[src/rtl/ifetch_pkg.sv]
// Shared constants for the instruction fetch unit.
// State encoding, reset vector and the word delivered on a fault.
package ifetch_pkg;

   localparam logic [1:0] ST_IDLE = 2'd0;
   localparam logic [1:0] ST_REQ  = 2'd1;
   localparam logic [1:0] ST_HOLD = 2'd2;

   localparam logic [31:0] RESET_VECTOR = 32'h00400020;
   localparam logic [31:0] NOP_WORD     = 32'h00000000;

   function automatic logic is_aligned(input logic [31:0] a);
      return (a[1:0] == 2'b00);
   endfunction

endpackage

[src/rtl/instr_fetch_32_if.sv]
// Bundle of PC, memory and decode handshakes around the fetch unit.
// master = fetch unit, slave = PC/memory/decode environment.
interface instr_fetch_32_if;

   logic [31:0] pc_in;
   logic        pc_valid;
   logic        pc_ready;
   logic        imem_req;
   logic [31:0] imem_addr;
   logic        imem_ack;
   logic [31:0] imem_rdata;
   logic        imem_err;
   logic [31:0] instr;
   logic [31:0] instr_pc;
   logic        instr_valid;
   logic        instr_ready;
   logic        fetch_fault;
   logic        flush;
   logic [31:0] fetch_count;

   modport master (
      input  pc_in, pc_valid, imem_ack, imem_rdata, imem_err,
      input  instr_ready, flush,
      output pc_ready, imem_req, imem_addr, instr, instr_pc,
      output instr_valid, fetch_fault, fetch_count
   );

   modport slave (
      output pc_in, pc_valid, imem_ack, imem_rdata, imem_err,
      output instr_ready, flush,
      input  pc_ready, imem_req, imem_addr, instr, instr_pc,
      input  instr_valid, fetch_fault, fetch_count
   );

endinterface

[src/rtl/instr_fetch_32.sv]
// Single-outstanding instruction fetch: PC in, memory read, word out.
// Misaligned PCs and bus errors are delivered as faulted NOP words.
module instr_fetch_32
   import ifetch_pkg::*;
#(
   // reset value of the delivered-instruction counter
   parameter logic [31:0] COUNT_RST = 32'h00000000
)(
   input  logic             clk,
   input  logic             reset,
   instr_fetch_32_if.master bus
);

   logic [1:0]  r_state;
   logic [31:0] r_addr;
   logic [31:0] r_instr;
   logic [31:0] r_pc;
   logic        r_fault;
   logic [31:0] r_count;
   logic        r_discard;

   logic        w_pc_ready;
   logic        w_pc_hs;
   logic        w_drop_ack;

   // accept a new PC when idle or when the held word leaves this cycle
   always_comb begin
      w_pc_ready = 1'b0;
      if (!bus.flush)
         w_pc_ready = (r_state == ST_IDLE) ||
                      ((r_state == ST_HOLD) && bus.instr_ready);
   end

   assign w_pc_hs    = bus.pc_valid && w_pc_ready;
   assign w_drop_ack = r_discard || bus.flush;

   // fetch state machine, output word registers and delivery counter
   always_ff @(posedge clk or negedge reset) begin
      if (!reset) begin
         r_state   <= ST_IDLE;
         r_addr    <= RESET_VECTOR;
         r_instr   <= NOP_WORD;
         r_pc      <= RESET_VECTOR;
         r_fault   <= 1'b0;
         r_count   <= COUNT_RST;
         r_discard <= 1'b0;
      end else begin
         unique case (r_state)
            ST_IDLE: ;
            ST_REQ: begin
               if (bus.imem_ack) begin
                  if (w_drop_ack) begin
                     r_state   <= ST_IDLE;
                     r_discard <= 1'b0;
                  end else begin
                     r_state <= ST_HOLD;
                     r_instr <= bus.imem_err ? NOP_WORD
                                             : bus.imem_rdata;
                     r_fault <= bus.imem_err;
                  end
               end else if (bus.flush) begin
                  r_discard <= 1'b1;
               end
            end
            ST_HOLD: begin
               if (bus.flush) begin
                  r_state <= ST_IDLE;
               end else if (bus.instr_ready) begin
                  r_count <= r_count + 32'd1;
                  r_state <= ST_IDLE;
               end
            end
            default: r_state <= ST_IDLE;
         endcase

         // a handshake overrides the IDLE exit chosen above
         if (w_pc_hs) begin
            r_pc <= bus.pc_in;
            if (is_aligned(bus.pc_in)) begin
               r_addr  <= bus.pc_in;
               r_state <= ST_REQ;
            end else begin
               r_instr <= NOP_WORD;
               r_fault <= 1'b1;
               r_state <= ST_HOLD;
            end
         end
      end
   end

   assign bus.pc_ready    = w_pc_ready;
   assign bus.imem_req    = (r_state == ST_REQ);
   assign bus.imem_addr   = r_addr;
   assign bus.instr       = r_instr;
   assign bus.instr_pc    = r_pc;
   assign bus.instr_valid = (r_state == ST_HOLD);
   assign bus.fetch_fault = r_fault;
   assign bus.fetch_count = r_count;

endmodule
[src/flat_wrapper.sv]
// flat-port wrapper written by rule: the top's interface ports become plain ports
module instr_fetch_32_flat import ifetch_pkg::*;
#(
                                                      
   parameter logic [31:0] COUNT_RST = 32'h00000000
)
  (clk, reset, bus_pc_in, bus_pc_valid, bus_imem_ack, bus_imem_rdata, bus_imem_err, bus_instr_ready, bus_flush, bus_pc_ready, bus_imem_req, bus_imem_addr, bus_instr, bus_instr_pc, bus_instr_valid, bus_fetch_fault, bus_fetch_count);
  instr_fetch_32_if bus_i ();
  input  logic clk;
  input  logic reset;
  input wire logic [$bits(bus_i.pc_in)-1:0] bus_pc_in;
  input wire logic [$bits(bus_i.pc_valid)-1:0] bus_pc_valid;
  input wire logic [$bits(bus_i.imem_ack)-1:0] bus_imem_ack;
  input wire logic [$bits(bus_i.imem_rdata)-1:0] bus_imem_rdata;
  input wire logic [$bits(bus_i.imem_err)-1:0] bus_imem_err;
  input wire logic [$bits(bus_i.instr_ready)-1:0] bus_instr_ready;
  input wire logic [$bits(bus_i.flush)-1:0] bus_flush;
  output wire logic [$bits(bus_i.pc_ready)-1:0] bus_pc_ready;
  output wire logic [$bits(bus_i.imem_req)-1:0] bus_imem_req;
  output wire logic [$bits(bus_i.imem_addr)-1:0] bus_imem_addr;
  output wire logic [$bits(bus_i.instr)-1:0] bus_instr;
  output wire logic [$bits(bus_i.instr_pc)-1:0] bus_instr_pc;
  output wire logic [$bits(bus_i.instr_valid)-1:0] bus_instr_valid;
  output wire logic [$bits(bus_i.fetch_fault)-1:0] bus_fetch_fault;
  output wire logic [$bits(bus_i.fetch_count)-1:0] bus_fetch_count;
  assign bus_i.pc_in = bus_pc_in;
  assign bus_i.pc_valid = bus_pc_valid;
  assign bus_i.imem_ack = bus_imem_ack;
  assign bus_i.imem_rdata = bus_imem_rdata;
  assign bus_i.imem_err = bus_imem_err;
  assign bus_i.instr_ready = bus_instr_ready;
  assign bus_i.flush = bus_flush;
  assign bus_pc_ready = bus_i.pc_ready;
  assign bus_imem_req = bus_i.imem_req;
  assign bus_imem_addr = bus_i.imem_addr;
  assign bus_instr = bus_i.instr;
  assign bus_instr_pc = bus_i.instr_pc;
  assign bus_instr_valid = bus_i.instr_valid;
  assign bus_fetch_fault = bus_i.fetch_fault;
  assign bus_fetch_count = bus_i.fetch_count;
  instr_fetch_32 #(.COUNT_RST(COUNT_RST)) u_core (.clk(clk), .reset(reset), .bus(bus_i));
endmodule
[config.mk]
export PLATFORM = asap7
export DESIGN_NAME = instr_fetch_32_flat
export DESIGN_NICKNAME = d
export VERILOG_FILES = /design/src/rtl/ifetch_pkg.sv /design/src/rtl/instr_fetch_32_if.sv /design/src/rtl/instr_fetch_32.sv /design/src/flat_wrapper.sv
export SDC_FILE = /design/constraint.sdc
export NUM_CORES = 1
export LEC_CHECK = 0
export BUFFER_PORTS_ARGS = -buffer_cell BUFx3_ASAP7_75t_R
export CAP_MARGIN = 15
export CORE_UTILIZATION = 53
export CORNER = BC
export DETAILED_ROUTE_END_ITERATION = 12
export HOLD_SLACK_MARGIN = 5.0
export PLACE_DENSITY = 0.82
export SLEW_MARGIN = 10
export SYNTH_ARGS = -nofsm -noshare
export SYNTH_HDL_FRONTEND = slang
export SYNTH_SLANG_ARGS = --single-unit
export TNS_END_PERCENT = 10
[constraint.sdc]
# times in ps, capacitances in fF
create_clock -name clk -period 300 [get_ports clk]
set_input_delay 15 -clock clk [delete_from_list [all_inputs] [get_ports clk]]
set_output_delay 15 -clock clk [all_outputs]
set_load 2 [all_outputs]
# Yosys cells after proc, flatten, opt, wreduce, memory -nomap -nowiden
# Cells that the tools add are included.
# totals
regBits	132
output_inout_bits	132
elab_cells	48
# op_classes
n_reduce_logical	11
n_eq_ne	6
muxes	22
n_addsub	1
bitwise	1
# ops
op	n
$mux W32	6
$add A32 B1 Y32 const B	1
$mux W2	6
$mux W1	9
$reduce_and A3 Y1	3
$pmux W2 S3	1
$logic_not A2 Y1	2
$ne A2 B1 Y1 const B	2
$ne A4 B3 Y1 const B	1
$ne A3 B2 Y1 const B	1
$eq A2 B1 Y1 const B	1
$eq A2 B2 Y1 const B	1
$logic_and A1 B1 Y1	2
$logic_or A1 B1 Y1	2
$reduce_and A2 Y1	1
$reduce_bool A2 Y1	1
$not A1 Y1	1

# Logic depth before layout (Yosys ltp)
# Gate-level depths: netlist of the first run.
# depth
ltp_word	7
depth_mapped	8
depth_no_buf	5

# Worst setup path before layout of the first run
# OpenSTA, ideal clock, no wires.
# synth_path
path_kind	register -> register
start	register u_core.r_count[7], in the netlist u_core.bus.fetch_count[7]
end	register u_core.r_count[21], in the netlist u_core.bus.fetch_count[21]
path_stages_with_launch	6
required_ps	284.7
slack_ps	74.7
arrival_time_ps	210.0
cell_sequence	DFFASRHQNx1 -> OR5x1 -> OR5x1 -> OR5x1 -> OR5x1 -> XNOR2x1
# synth_between
elab_chain_cells	1
# synth_lines
item	line_no	text
start, declared	instr_fetch_32.sv:19	logic [31:0] r_count;
start signal, assigned	instr_fetch_32.sv:69	r_count <= r_count + 32'd1;
$add A32 B1 Y32	instr_fetch_32.sv:69	
# Every way passes these cells.
# A chain may end at the register's enable or synchronous reset.

# Final worst setup path of the first run
# layout_path
start	register u_core.r_state[0]
end	register u_core.r_instr[22], in the netlist u_core.bus.instr[22]
# layout_between
elab_chain_cells	6
elab_cells_between_ends	10
cone_classes	eq/ne (2); mux (4); reduce/logical (4)
# layout_lines
item	line_no	text
start, declared	instr_fetch_32.sv:14	logic [1:0] r_state;
start signal, assigned	instr_fetch_32.sv:40	r_state <= ST_IDLE;
start signal, assigned	instr_fetch_32.sv:53	r_state <= ST_IDLE;
start signal, assigned	instr_fetch_32.sv:56	r_state <= ST_HOLD;
$eq A2 B2 Y1	instr_fetch_32.sv:31	((r_state == ST_HOLD) && bus.instr_ready);
$logic_and A1 B1 Y1	instr_fetch_32.sv:31	
$logic_or A1 B1 Y1	instr_fetch_32.sv:30	w_pc_ready = (r_state == ST_IDLE) ||
$mux W1	instr_fetch_32.sv:29	if (!bus.flush)
$logic_and A1 B1 Y1	instr_fetch_32.sv:34	assign w_pc_hs = bus.pc_valid && w_pc_ready;
$mux W32 *	instr_fetch_32.sv:77	if (w_pc_hs) begin
end signal, assigned	instr_fetch_32.sv:57	r_instr <= bus.imem_err ? NOP_WORD
end, declared	instr_fetch_32.sv:16	logic [31:0] r_instr;
# Mark *: on every way between the ends. The rest lies on a longest branch, timed or not.

==> impl_metrics.tcl, run 1 <==
set metrics [dict create \
    antenna_left 0 \
    power.internal_mw 1.46 \
    final_net_count 1265 \
    fin_crit_sh_pct 89.3 \
    dp_hpwl_mm 1.44 \
    p_switching_mw 0.703 \
    numClockSinks 132 \
    m4WireLength_um 354 \
    final_area_um2 138 \
    setup_viol 0 \
    timing.fmax_mhz 3730 \
    outcome "finished, final reports clean" \
    grt_pass1_wl_mm 3.72 \
    path_max_fanout 66 \
    clkPwrFrac_pct 32.7 \
    critical_path_class "flip-flop to flip-flop" \
    grt_max_degree 67 \
    worst_path_most_repeated_cell "OA21x2" \
    yosysWarnings 1 \
    fin_worst_skew_ps 3.76 \
    dr.first_iter.drc_count 188 \
    hold_viol 0 \
    start_util_pct 53.5 \
    cpMaxStageDelayCell "OAI21x1" \
    pwr-share-seq_pct 35.0 \
    endpoint_kind "flip-flop" \
    ir_worst_vdd_mv 5.12 \
    rsz0062_at_grt "false" \
    ys_ff_latch 132 \
    die_h_um 15.0 \
    dieArea_um2 226 \
    arrival_ps 324 \
    cp_cell_sequence "OA21x2, AND3x2, BUFx6f, OAI21x1, OA21x2" \
    tns_ps 0 \
    layout_common_cells "BUFx2, BUFx3, INVx1, DFFASRHQNx1, TIEHIx1" \
    vias 8012 \
    ys_seq_area_share_pct 55.5 \
    pin_count 203 \
    clock-root-buffer "BUFx4" \
    start_kind "flip-flop" \
    grt-ovfl-total 0 \
    grt_use_total_pct 12.8 \
    portBuffers 202 \
    drc_errors 0 \
    max-clock-path-buffers 2 \
    area_growth_pct 53.1 \
    fin_cells 1303 \
    routabilityCongestion 0.567 \
    m3WireLength_mm 1.24 \
    tightestPinTransition_ps 179 \
    grt_pass1_vias 7589 \
    drt-total-wl_mm 2.40 \
    syn_area_per_cell_um2 0.145 \
    drive_gt1_share_pct 49.0 \
    numCtsBuffers 17 \
    clk_latency_ps 62 \
    rows 48 \
    critPathRequiredTime_ps 356 \
    power_density_mw_per_mm2 15600 \
    post_drt_wl_per_cell_um 1.84 \
    core-area_um2 169 \
    cpPeakStageDelay_ps 77 \
    min_path_type "input port to async pin" \
    cap_violations 0 \
    slew-limit-headroom_pct 44.2 \
    h-tree-depth 4 \
    final_util_pct 81.8 \
    fp.dieW_um 15.0 \
    layout_commonest_cell "BUFx2" \
    leakage_nw 72.2 \
    fillers 684 \
    switching_share_pct 32.6 \
    tritoncts "built" \
    synthesis.area_um2 90.2 \
    wl_m2_um 723 \
    p_comb_share_pct 32.3 \
    fin_crit_ps 268 \
    firstDrtPassIters 4 \
    syn_inst 622 \
    avgViaCountPerCell 6.15 \
    slew_violations 0 \
    place_area_um2 115 \
    placed_cells 1031 \
    clk_pin_slew_ps 12 \
    yosysUniqueCellTypes 26 \
    cts_resized 0 \
    antenna_cells 0 \
]
## power groups by stage
| stage | Combinational [mW] | Clock (mW) | Sequential, mW |
|---|---|---|---|
| 6_report | 0.698 | 0.705 | 0.756 |
| 3_5_place_dp | 0.589 | 0 | 0.763 |
| 2_1_floorplan | 0.341 | 0 | 0.751 |
| 5_1_grt | 0.728 | 0.727 | 0.762 |
| 3_3_place_gp | 0.584 | 0 | 0.761 |
| 4_1_cts | 0.680 | 0.706 | 0.754 |
## cell families (layout without fill, tap and decap cells)
family	Yosys count	in the layout	synth area share, %
AOI/OAI and AO/OA	103	103	10.9
xor gates and xnor gates	30	30	5.37
buffers and inverters	165	619	9.02
DFF	132	132	55.5
other	1	132	0.0485
and+or+nand+nor	191	191	19.2
## cells in the mapped netlist
master | count | share of area, %
OR4x1 | 12 | 1.4
BUFx6f | 1 | 0.16
DFFASRHQNx1 | 132 | 55
OR3x2 | 2 | 0.23
XNOR2x1 | 2 | 0.39
AND4x1 | 1 | 0.11
INVx1 | 136 | 6.6
OR5x1 | 10 | 1.3
OA31x2 | 1 | 0.24
AND3x1 | 38 | 3.7
NOR2x1 | 70 | 6.8
NAND2x1 | 1 | 0.097
OAI21x1 | 4 | 0.52
AND2x2 | 36 | 3.5
OR3x1 | 15 | 1.5
AO21x1 | 63 | 6.1
OR4x2 | 1 | 0.13
OR2x2 | 4 | 0.39
XNOR2x2 | 28 | 5.0
BUFx3 | 1 | 0.097
TIEHIx1 | 1 | 0.049
AOI22x1 | 1 | 0.16
BUFx2 | 26 | 2.1
OR5x2 | 1 | 0.15
INVx2 | 1 | 0.065
OA21x2 | 34 | 3.8
## metrics by stage
step	hold slack, ps	setup WS [ps]	power (mW)
finish	3.95	32.2	2.16
global route	5.49	22.7	2.22
CTS	-23.3	31.8	2.14
detailed placement	23.5	35.0	1.35
global placement	23.1	38.3	1.34
floorplan	-10.8	74.7	1.09
## what timing repair did
item	4_1_cts	5_1_grt
hold buffers	213	27
endpoints found under the hold margin	148	23
setup buffers	0	0
## path summary, 6_finish.rpt
kind | endpoint | slack (ps) | depth (start not counted) | from
max in group asynchronous | u_core.bus.imem_addr[16] | 222 | 5 | reset
min in group clk | u_core.bus.instr_pc[0] | 7 | 5 | bus_pc_in[0]
max | u_core.bus.instr[22] | 32 | 5 | u_core.r_state[0]
min reg2reg | u_core.bus.imem_addr[0] | 42 | 1 | u_core.bus.imem_addr[0]
min | u_core.bus.fetch_count[7] | 4 | 5 | reset
max reg2reg | u_core.bus.instr[22] | 32 | 5 | u_core.r_state[0]
## critical path: cells and delay by family (launching register included)
| kind | cells | cell delay, ps |
|---|---|---|
| AO/OA/AOI/OAI | 3 | 133 |
| flip-flops | 1 | 61 |
| buffers and inverters | 1 | 27 |
| AND/OR/NAND/NOR | 1 | 23 |
## registers in the layout, summed over array words and instances, names as in the netlist
signal	flops
u_core.r_state	2
u_core.r_discard	1
u_core.bus.instr_pc	32
u_core.bus.instr	32
u_core.bus.imem_addr	32
u_core.bus.fetch_count	32
u_core.bus.fetch_fault	1
## per-layer routing
| layer | up-vias | share of wire [%] | track usage [%] |
|---|---|---|---|
| M6 | 0 | 0 | 0 |
| M7 | - | 0 | 0 |
| M3 | 711 | 52 | 26.9 |
| M1 | 2941 | - | - |
| M5 | 0 | 3.5 | 3.44 |
| M2 | 4235 | 30 | 26.4 |
| M4 | 125 | 15 | 5.71 |
## final cells by class
cell class	instances	area [um^2]	area share, %
Clock inverter	12	1.33	0.961
Inverter	137	6.01	4.35
Tie cell	132	5.77	4.18
Tap cell	96	2.80	2.03
Clock buffer	20	4.01	2.90
Sequential cell	132	50.0	36.3
Timing Repair Buffer	450	36.1	26.2
Multi-Input combinational cell	324	32.0	23.2
(Power assumes the default switching activity.)
==> run 2: changes to the inputs <==
--- a/config.mk
+++ b/config.mk
@@ -7,11 +7,11 @@
 export LEC_CHECK = 0
 export BUFFER_PORTS_ARGS = -buffer_cell BUFx3_ASAP7_75t_R
 export CAP_MARGIN = 15
-export CORE_UTILIZATION = 53
+export CORE_UTILIZATION = 48
 export CORNER = BC
 export DETAILED_ROUTE_END_ITERATION = 12
 export HOLD_SLACK_MARGIN = 5.0
-export PLACE_DENSITY = 0.82
+export PLACE_DENSITY = 0.78
 export SLEW_MARGIN = 10
 export SYNTH_ARGS = -nofsm -noshare
 export SYNTH_HDL_FRONTEND = slang
==> constraint.sdc (replaced) <==
# times in ps, capacitances in fF
create_clock -name clk -period 240 [get_ports clk]
set_input_delay 12 -clock clk [delete_from_list [all_inputs] [get_ports clk]]
set_output_delay 12 -clock clk [all_outputs]
set_load 2 [all_outputs]
==> run 2 against run 1 <==
The run now ends with setup timing unresolved. Setup slack worse by 44 ps. Combinational power is 29% higher. Critical path type unchanged. Via count shrank 1.8%. Clock skew up 0.35 ps. Power increased by 25%. Largest power group unchanged.
==> impl_metrics.tcl, run 2 (synthesized netlist as in run 1, its figures left out) <==
set metrics [dict create \
    outcome "complete, but fails checks" \
    violations "setup timing" \
    drive_gt1_share_pct 49.8 \
    routabilityCongestion 0.553 \
    final_net_count 1282 \
    die_h_um 15.7 \
    power_mw 2.69 \
    tightestPinTransition_ps 188 \
    post_drt_wl_per_cell_um 1.75 \
    fin_worst_skew_ps 4.11 \
    setup_viol 14 \
    layout_common_cells "BUFx2, BUFx3, INVx1, DFFASRHQNx1, TIEHIx1" \
    avgViaCountPerCell 5.94 \
    ir_worst_vdd_mv 6.93 \
    slew-limit-headroom_pct 41.3 \
    critical_path_class "flip-flop to flip-flop" \
    layout_setup_ws_ps -11.5 \
    cp-startpoint "u_core.r_state[0]" \
    clk_pin_slew_ps 11 \
    pin_count 203 \
    max-clock-path-buffers 2 \
    h-tree-depth 4 \
    firstDrtPassIters 4 \
    dr.first_iter.drc_count 173 \
    critPathRequiredTime_ps 296 \
    fp.dieW_um 15.7 \
    power_density_mw_per_mm2 19300 \
    antenna_left 0 \
    hold_viol 0 \
    grt_use_total_pct 11.2 \
    cpPeakStageDelay_ps 45 \
    cts_setup_buffers 0 \
    layout_commonest_cell "BUFx2" \
    cap_violations 0 \
    dieArea_um2 247 \
    pre_cts_slack_ps 14.7 \
    arrival_ps 307 \
    min_path_type "input port to flip-flop" \
    core-area_um2 184 \
    antenna_cells 0 \
    portBuffers 202 \
    drt-total-wl_mm 2.31 \
    slew_violations 0 \
    dp_hpwl_mm 1.43 \
    drc_errors 0 \
    grt_max_degree 66 \
    timing.fmax_mhz 3980 \
    rows 50 \
    clock-root-buffer "BUFx4" \
    grt-ovfl-total 0 \
    holdCritStartpoint "bus_imem_rdata[20]" \
    tritoncts "built" \
    path_buf_inv 3 \
    numCtsBuffers 17 \
    path_max_fanout 65 \
    fin_crit_ps 251 \
    tns_ps -98.5 \
    area_growth_pct 54.6 \
    leakage_nw 73.7 \
    grt_pass1_vias 7607 \
    endpoint_kind "flip-flop" \
    vias 7870 \
    grt_pass1_wl_mm 3.56 \
    fin_crit_sh_pct 105 \
    critPathTopFamily "buffers and inverters" \
    start_kind "flip-flop" \
    clk_latency_ps 61 \
    timing.rr.start "u_core.r_state[0]" \
    numClockSinks 132 \
    cp_cell_sequence "BUFx3, OA21x2, AND3x2, BUFx6f, NOR2x1, AO21x1, BUFx2" \
    start_util_pct 48.9 \
    cpMaxStageDelayCell "DFFASRHQNx1" \
]
run 2: final cells by class:
cell class	count	area, um^2
Tap cell	100	2.92
Multi-Input combinational cell	324	32.0
Tie cell	132	5.77
Inverter	137	6.01
Sequential cell	132	50.0
Fill cell	793	45.1
Timing Repair Buffer	467	37.6
Clock buffer	22	4.16
Clock inverter	10	0.875
run 2: timing repair:
item | CTS | global route
endpoints found under the hold margin | 140 | 19
hold buffers | 219 | 25
gates resized for setup | 0 | 0
run 2: layer usage:
metal  vias to the layer above  global-route usage [%]  wire, um
M3                         618                    23.1      1180
M7                           -                       0         2
M4                         135                    5.27       309
M6                           2                       0         0
M2                        4138                    22.3       702
M1                        2975                       -         -
M5                           2                    4.60       117
run 2: path summary, 6_finish.rpt:
kind	slack [ps]	depth (start not counted)	end
max in group asynchronous	149	5	u_core.bus.imem_addr[22]
setup reg to reg	-11	7	u_core.bus.instr_pc[21]
min in group asynchronous	16	6	u_core.bus.instr_pc[1]
hold / removal	11	6	u_core.bus.instr[20]
setup / recovery	-11	7	u_core.bus.instr_pc[21]
hold reg to reg	41	1	u_core.bus.imem_addr[1]
run 2: worst min-delay path: cells and delay by family:
| family | cells | cell delay (ps) |
|---|---|---|
| AOI/OAI and AO/OA | 1 | 15 |
| and+or+nand+nor | 1 | 10 |
| buffers and inverters | 4 | 46 |
run 2: where the power goes:
part | internal, mW | switching, mW
logic | 0.496 | 0.403
registers | 0.838 | 0.0948
clock network | 0.503 | 0.356
run 2: per-stage QoR:
| stage | hold slack (ps) | util (%) | instances | instance area (um^2) |
|---|---|---|---|---|
| finish | 10.8 | 75.6 | 1324 | 139 |
| global placement | 19.9 | 63.2 | 1048 | 117 |
| floorplan | -13.8 | - | 753 | 95.9 |
| CTS | -26.2 | 74.6 | 1299 | 138 |
| global route | 6.22 | 75.6 | 1324 | 139 |
| detailed placement | 20.5 | 63.2 | 1048 | 117 |
==> run 3: changes to the inputs <==
--- a/config.mk
+++ b/config.mk
@@ -10,8 +10,9 @@
 export CORE_UTILIZATION = 48
 export CORNER = BC
 export DETAILED_ROUTE_END_ITERATION = 12
+export GPL_TIMING_DRIVEN = 0
 export HOLD_SLACK_MARGIN = 5.0
-export PLACE_DENSITY = 0.78
+export PLACE_DENSITY_LB_ADDON = 0.15
 export SLEW_MARGIN = 10
 export SYNTH_ARGS = -nofsm -noshare
 export SYNTH_HDL_FRONTEND = slang
==> run 3 against run 2 <==
The run now ends clean. Global-route usage is 0.27 points lower. Largest power group unchanged. Non-clock buffer count is 12 higher. Critical endpoint is now u_core.bus.fetch_count[24]. Sequential power grew 0.5%. Flip-flop and latch count is the same. Power grew 1.3%. Highest routed layer is now M5.
==> impl_metrics.tcl, run 3 (synthesized netlist as in run 1, its figures left out) <==
set metrics [dict create \
    numClockSinks 132 \
    routabilityCongestion 0.560 \
    vias 7798 \
    ir_worst_vdd_mv 6.99 \
    leakage_nw 74.5 \
    tightestPinTransition_ps 122 \
    clk_latency_ps 61 \
    cp_cell_sequence "OR5x2, OR2x2, OR5x1, OR3x1, XNOR2x2" \
    critPathRequiredTime_ps 286 \
    cap_violations 0 \
    fin_worst_skew_ps 3.37 \
    firstDrtPassIters 4 \
    fp.dieW_um 15.7 \
    place_area_um2 117 \
    die_h_um 15.7 \
    reg2reg_depth 5 \
    min_path_type "input port to flip-flop" \
    drive_gt1_share_pct 50.1 \
    post_drt_wl_per_cell_um 1.67 \
    clock-root-buffer "BUFx4" \
    drt-total-wl_mm 2.23 \
    dieArea_um2 247 \
    area_growth_pct 55.8 \
    start_kind "flip-flop" \
    max-clock-path-buffers 2 \
    antenna_left 0 \
    setup_viol 0 \
    fillers 902 \
    fin_cells 1336 \
    final_area_um2 141 \
    tritoncts "built" \
    r2r_end "u_core.bus.fetch_count[24]" \
    rows 50 \
    portBuffers 202 \
    cp-startpoint "u_core.bus.fetch_count[2]" \
    multi_input_area_um2 31.9 \
    timing.rr.start "u_core.bus.fetch_count[2]" \
    fin_crit_sh_pct 98.4 \
    dp_hpwl_mm 1.46 \
    core-area_um2 184 \
    outcome "finished, final reports clean" \
    layout_commonest_cell "BUFx2" \
    regArea_um2 50.0 \
    grt_max_degree 52 \
    dr.first_iter.drc_count 148 \
    pin_count 203 \
    endpoint_kind "flip-flop" \
    h-tree-depth 4 \
    clk_pin_slew_ps 12 \
    crit_end "u_core.bus.fetch_count[24]" \
    grt_use_total_pct 11.0 \
    critical_path_class "flip-flop to flip-flop" \
    grt_pass1_wl_mm 3.49 \
    rsz0062_at_grt "false" \
    timing.fmax_mhz 4230 \
    fin_crit_ps 236 \
    placed_cells 1057 \
    cpPeakStageDelay_ps 55 \
    slew_violations 0 \
    drc_errors 0 \
    path_max_fanout 8 \
    slew-limit-headroom_pct 61.9 \
    avgViaCountPerCell 5.84 \
    grt-ovfl-total 0 \
    r2r_slack_ps 4 \
    antenna_cells 0 \
    tns_ps 0 \
    arrival_ps 282 \
    cpMaxStageDelayCell "DFFASRHQNx1" \
    numCtsBuffers 17 \
    grt_pass1_vias 7324 \
    final_util_pct 76.2 \
    start_util_pct 48.9 \
    hold_viol 0 \
    final_net_count 1294 \
    layout_common_cells "BUFx2, BUFx3, INVx1, DFFASRHQNx1, TIEHIx1" \
    power_density_mw_per_mm2 19400 \
]
==> run 3: cell type report <==
type / count / area share, %
tie: 132 / 4.11
buffer: 28 / 1.53
tap: 100 / 2.08
clock buffer: 21 / 3.06
sequential: 132 / 35.6
inverter: 137 / 4.28
timing repair buffer: 451 / 25.9
clock inverter: 11 / 0.737
multi-input combinational: 324 / 22.7
==> run 3: report_power, final <==
part           switching [mW]  internal, mW
clock                   0.372         0.534
sequential              0.100         0.838
combinational           0.389         0.492
total                   0.861          1.86
==> run 3: worst max-delay path, delay by kind of cell, from the launching register on <==
family	cells	cell delay, ps
flops	1	55
xor+xnor	1	21
simple gates	4	143
==> run 3: metal layers <==
layer  wire length [um]  track usage (%)  vias up
M1                    -                -     2998
M2                  755             24.1     4113
M3                 1090             21.8      557
M4                  273             4.25      130
M5                  107             3.63        0
M6                    0                0        0
M7                    0                0        -
==> run 3: what timing repair did <==
item / 4_1_cts / 5_1_grt
cloned: 0 / 0
setup buffers: 1 / 1
endpoints found under the hold margin: 140 / 15
hold buffers: 220 / 25
gates resized for setup: 0 / 1
setup endpoints to repair: 1 / 3
==> run 3: worst min path at each step <==
| stage | slack [ps] | endpoint | depth (start not counted) | startpoint |
|---|---|---|---|---|
| 3_5_place_dp | 21 | u_core.r_discard | 2 | bus_imem_ack |
| 3_3_place_gp | 21 | u_core.r_discard | 2 | bus_imem_ack |
| 5_1_grt | 5 | u_core.r_discard | 6 | bus_imem_ack |
| 2_1_floorplan | -14 | u_core.bus.imem_addr[22] | 0 | reset |
| 4_1_cts | -26 | u_core.bus.instr[2] | 3 | bus_imem_rdata[2] |
| 6_report | 7 | u_core.r_discard | 6 | bus_imem_ack |
==> run 3: through the flow <==
stage / setup WS, ps / hold WS, ps / total power [mW]
after floorplan: 14.7 / -13.8 / 1.36
after global placement: 2.35 / 20.6 / 1.69
after detailed placement: 1.43 / 20.8 / 1.70
after CTS: 2.12 / -26.3 / 2.72
after global routing: 0.928 / 5.34 / 2.80
final: 3.81 / 6.67 / 2.72
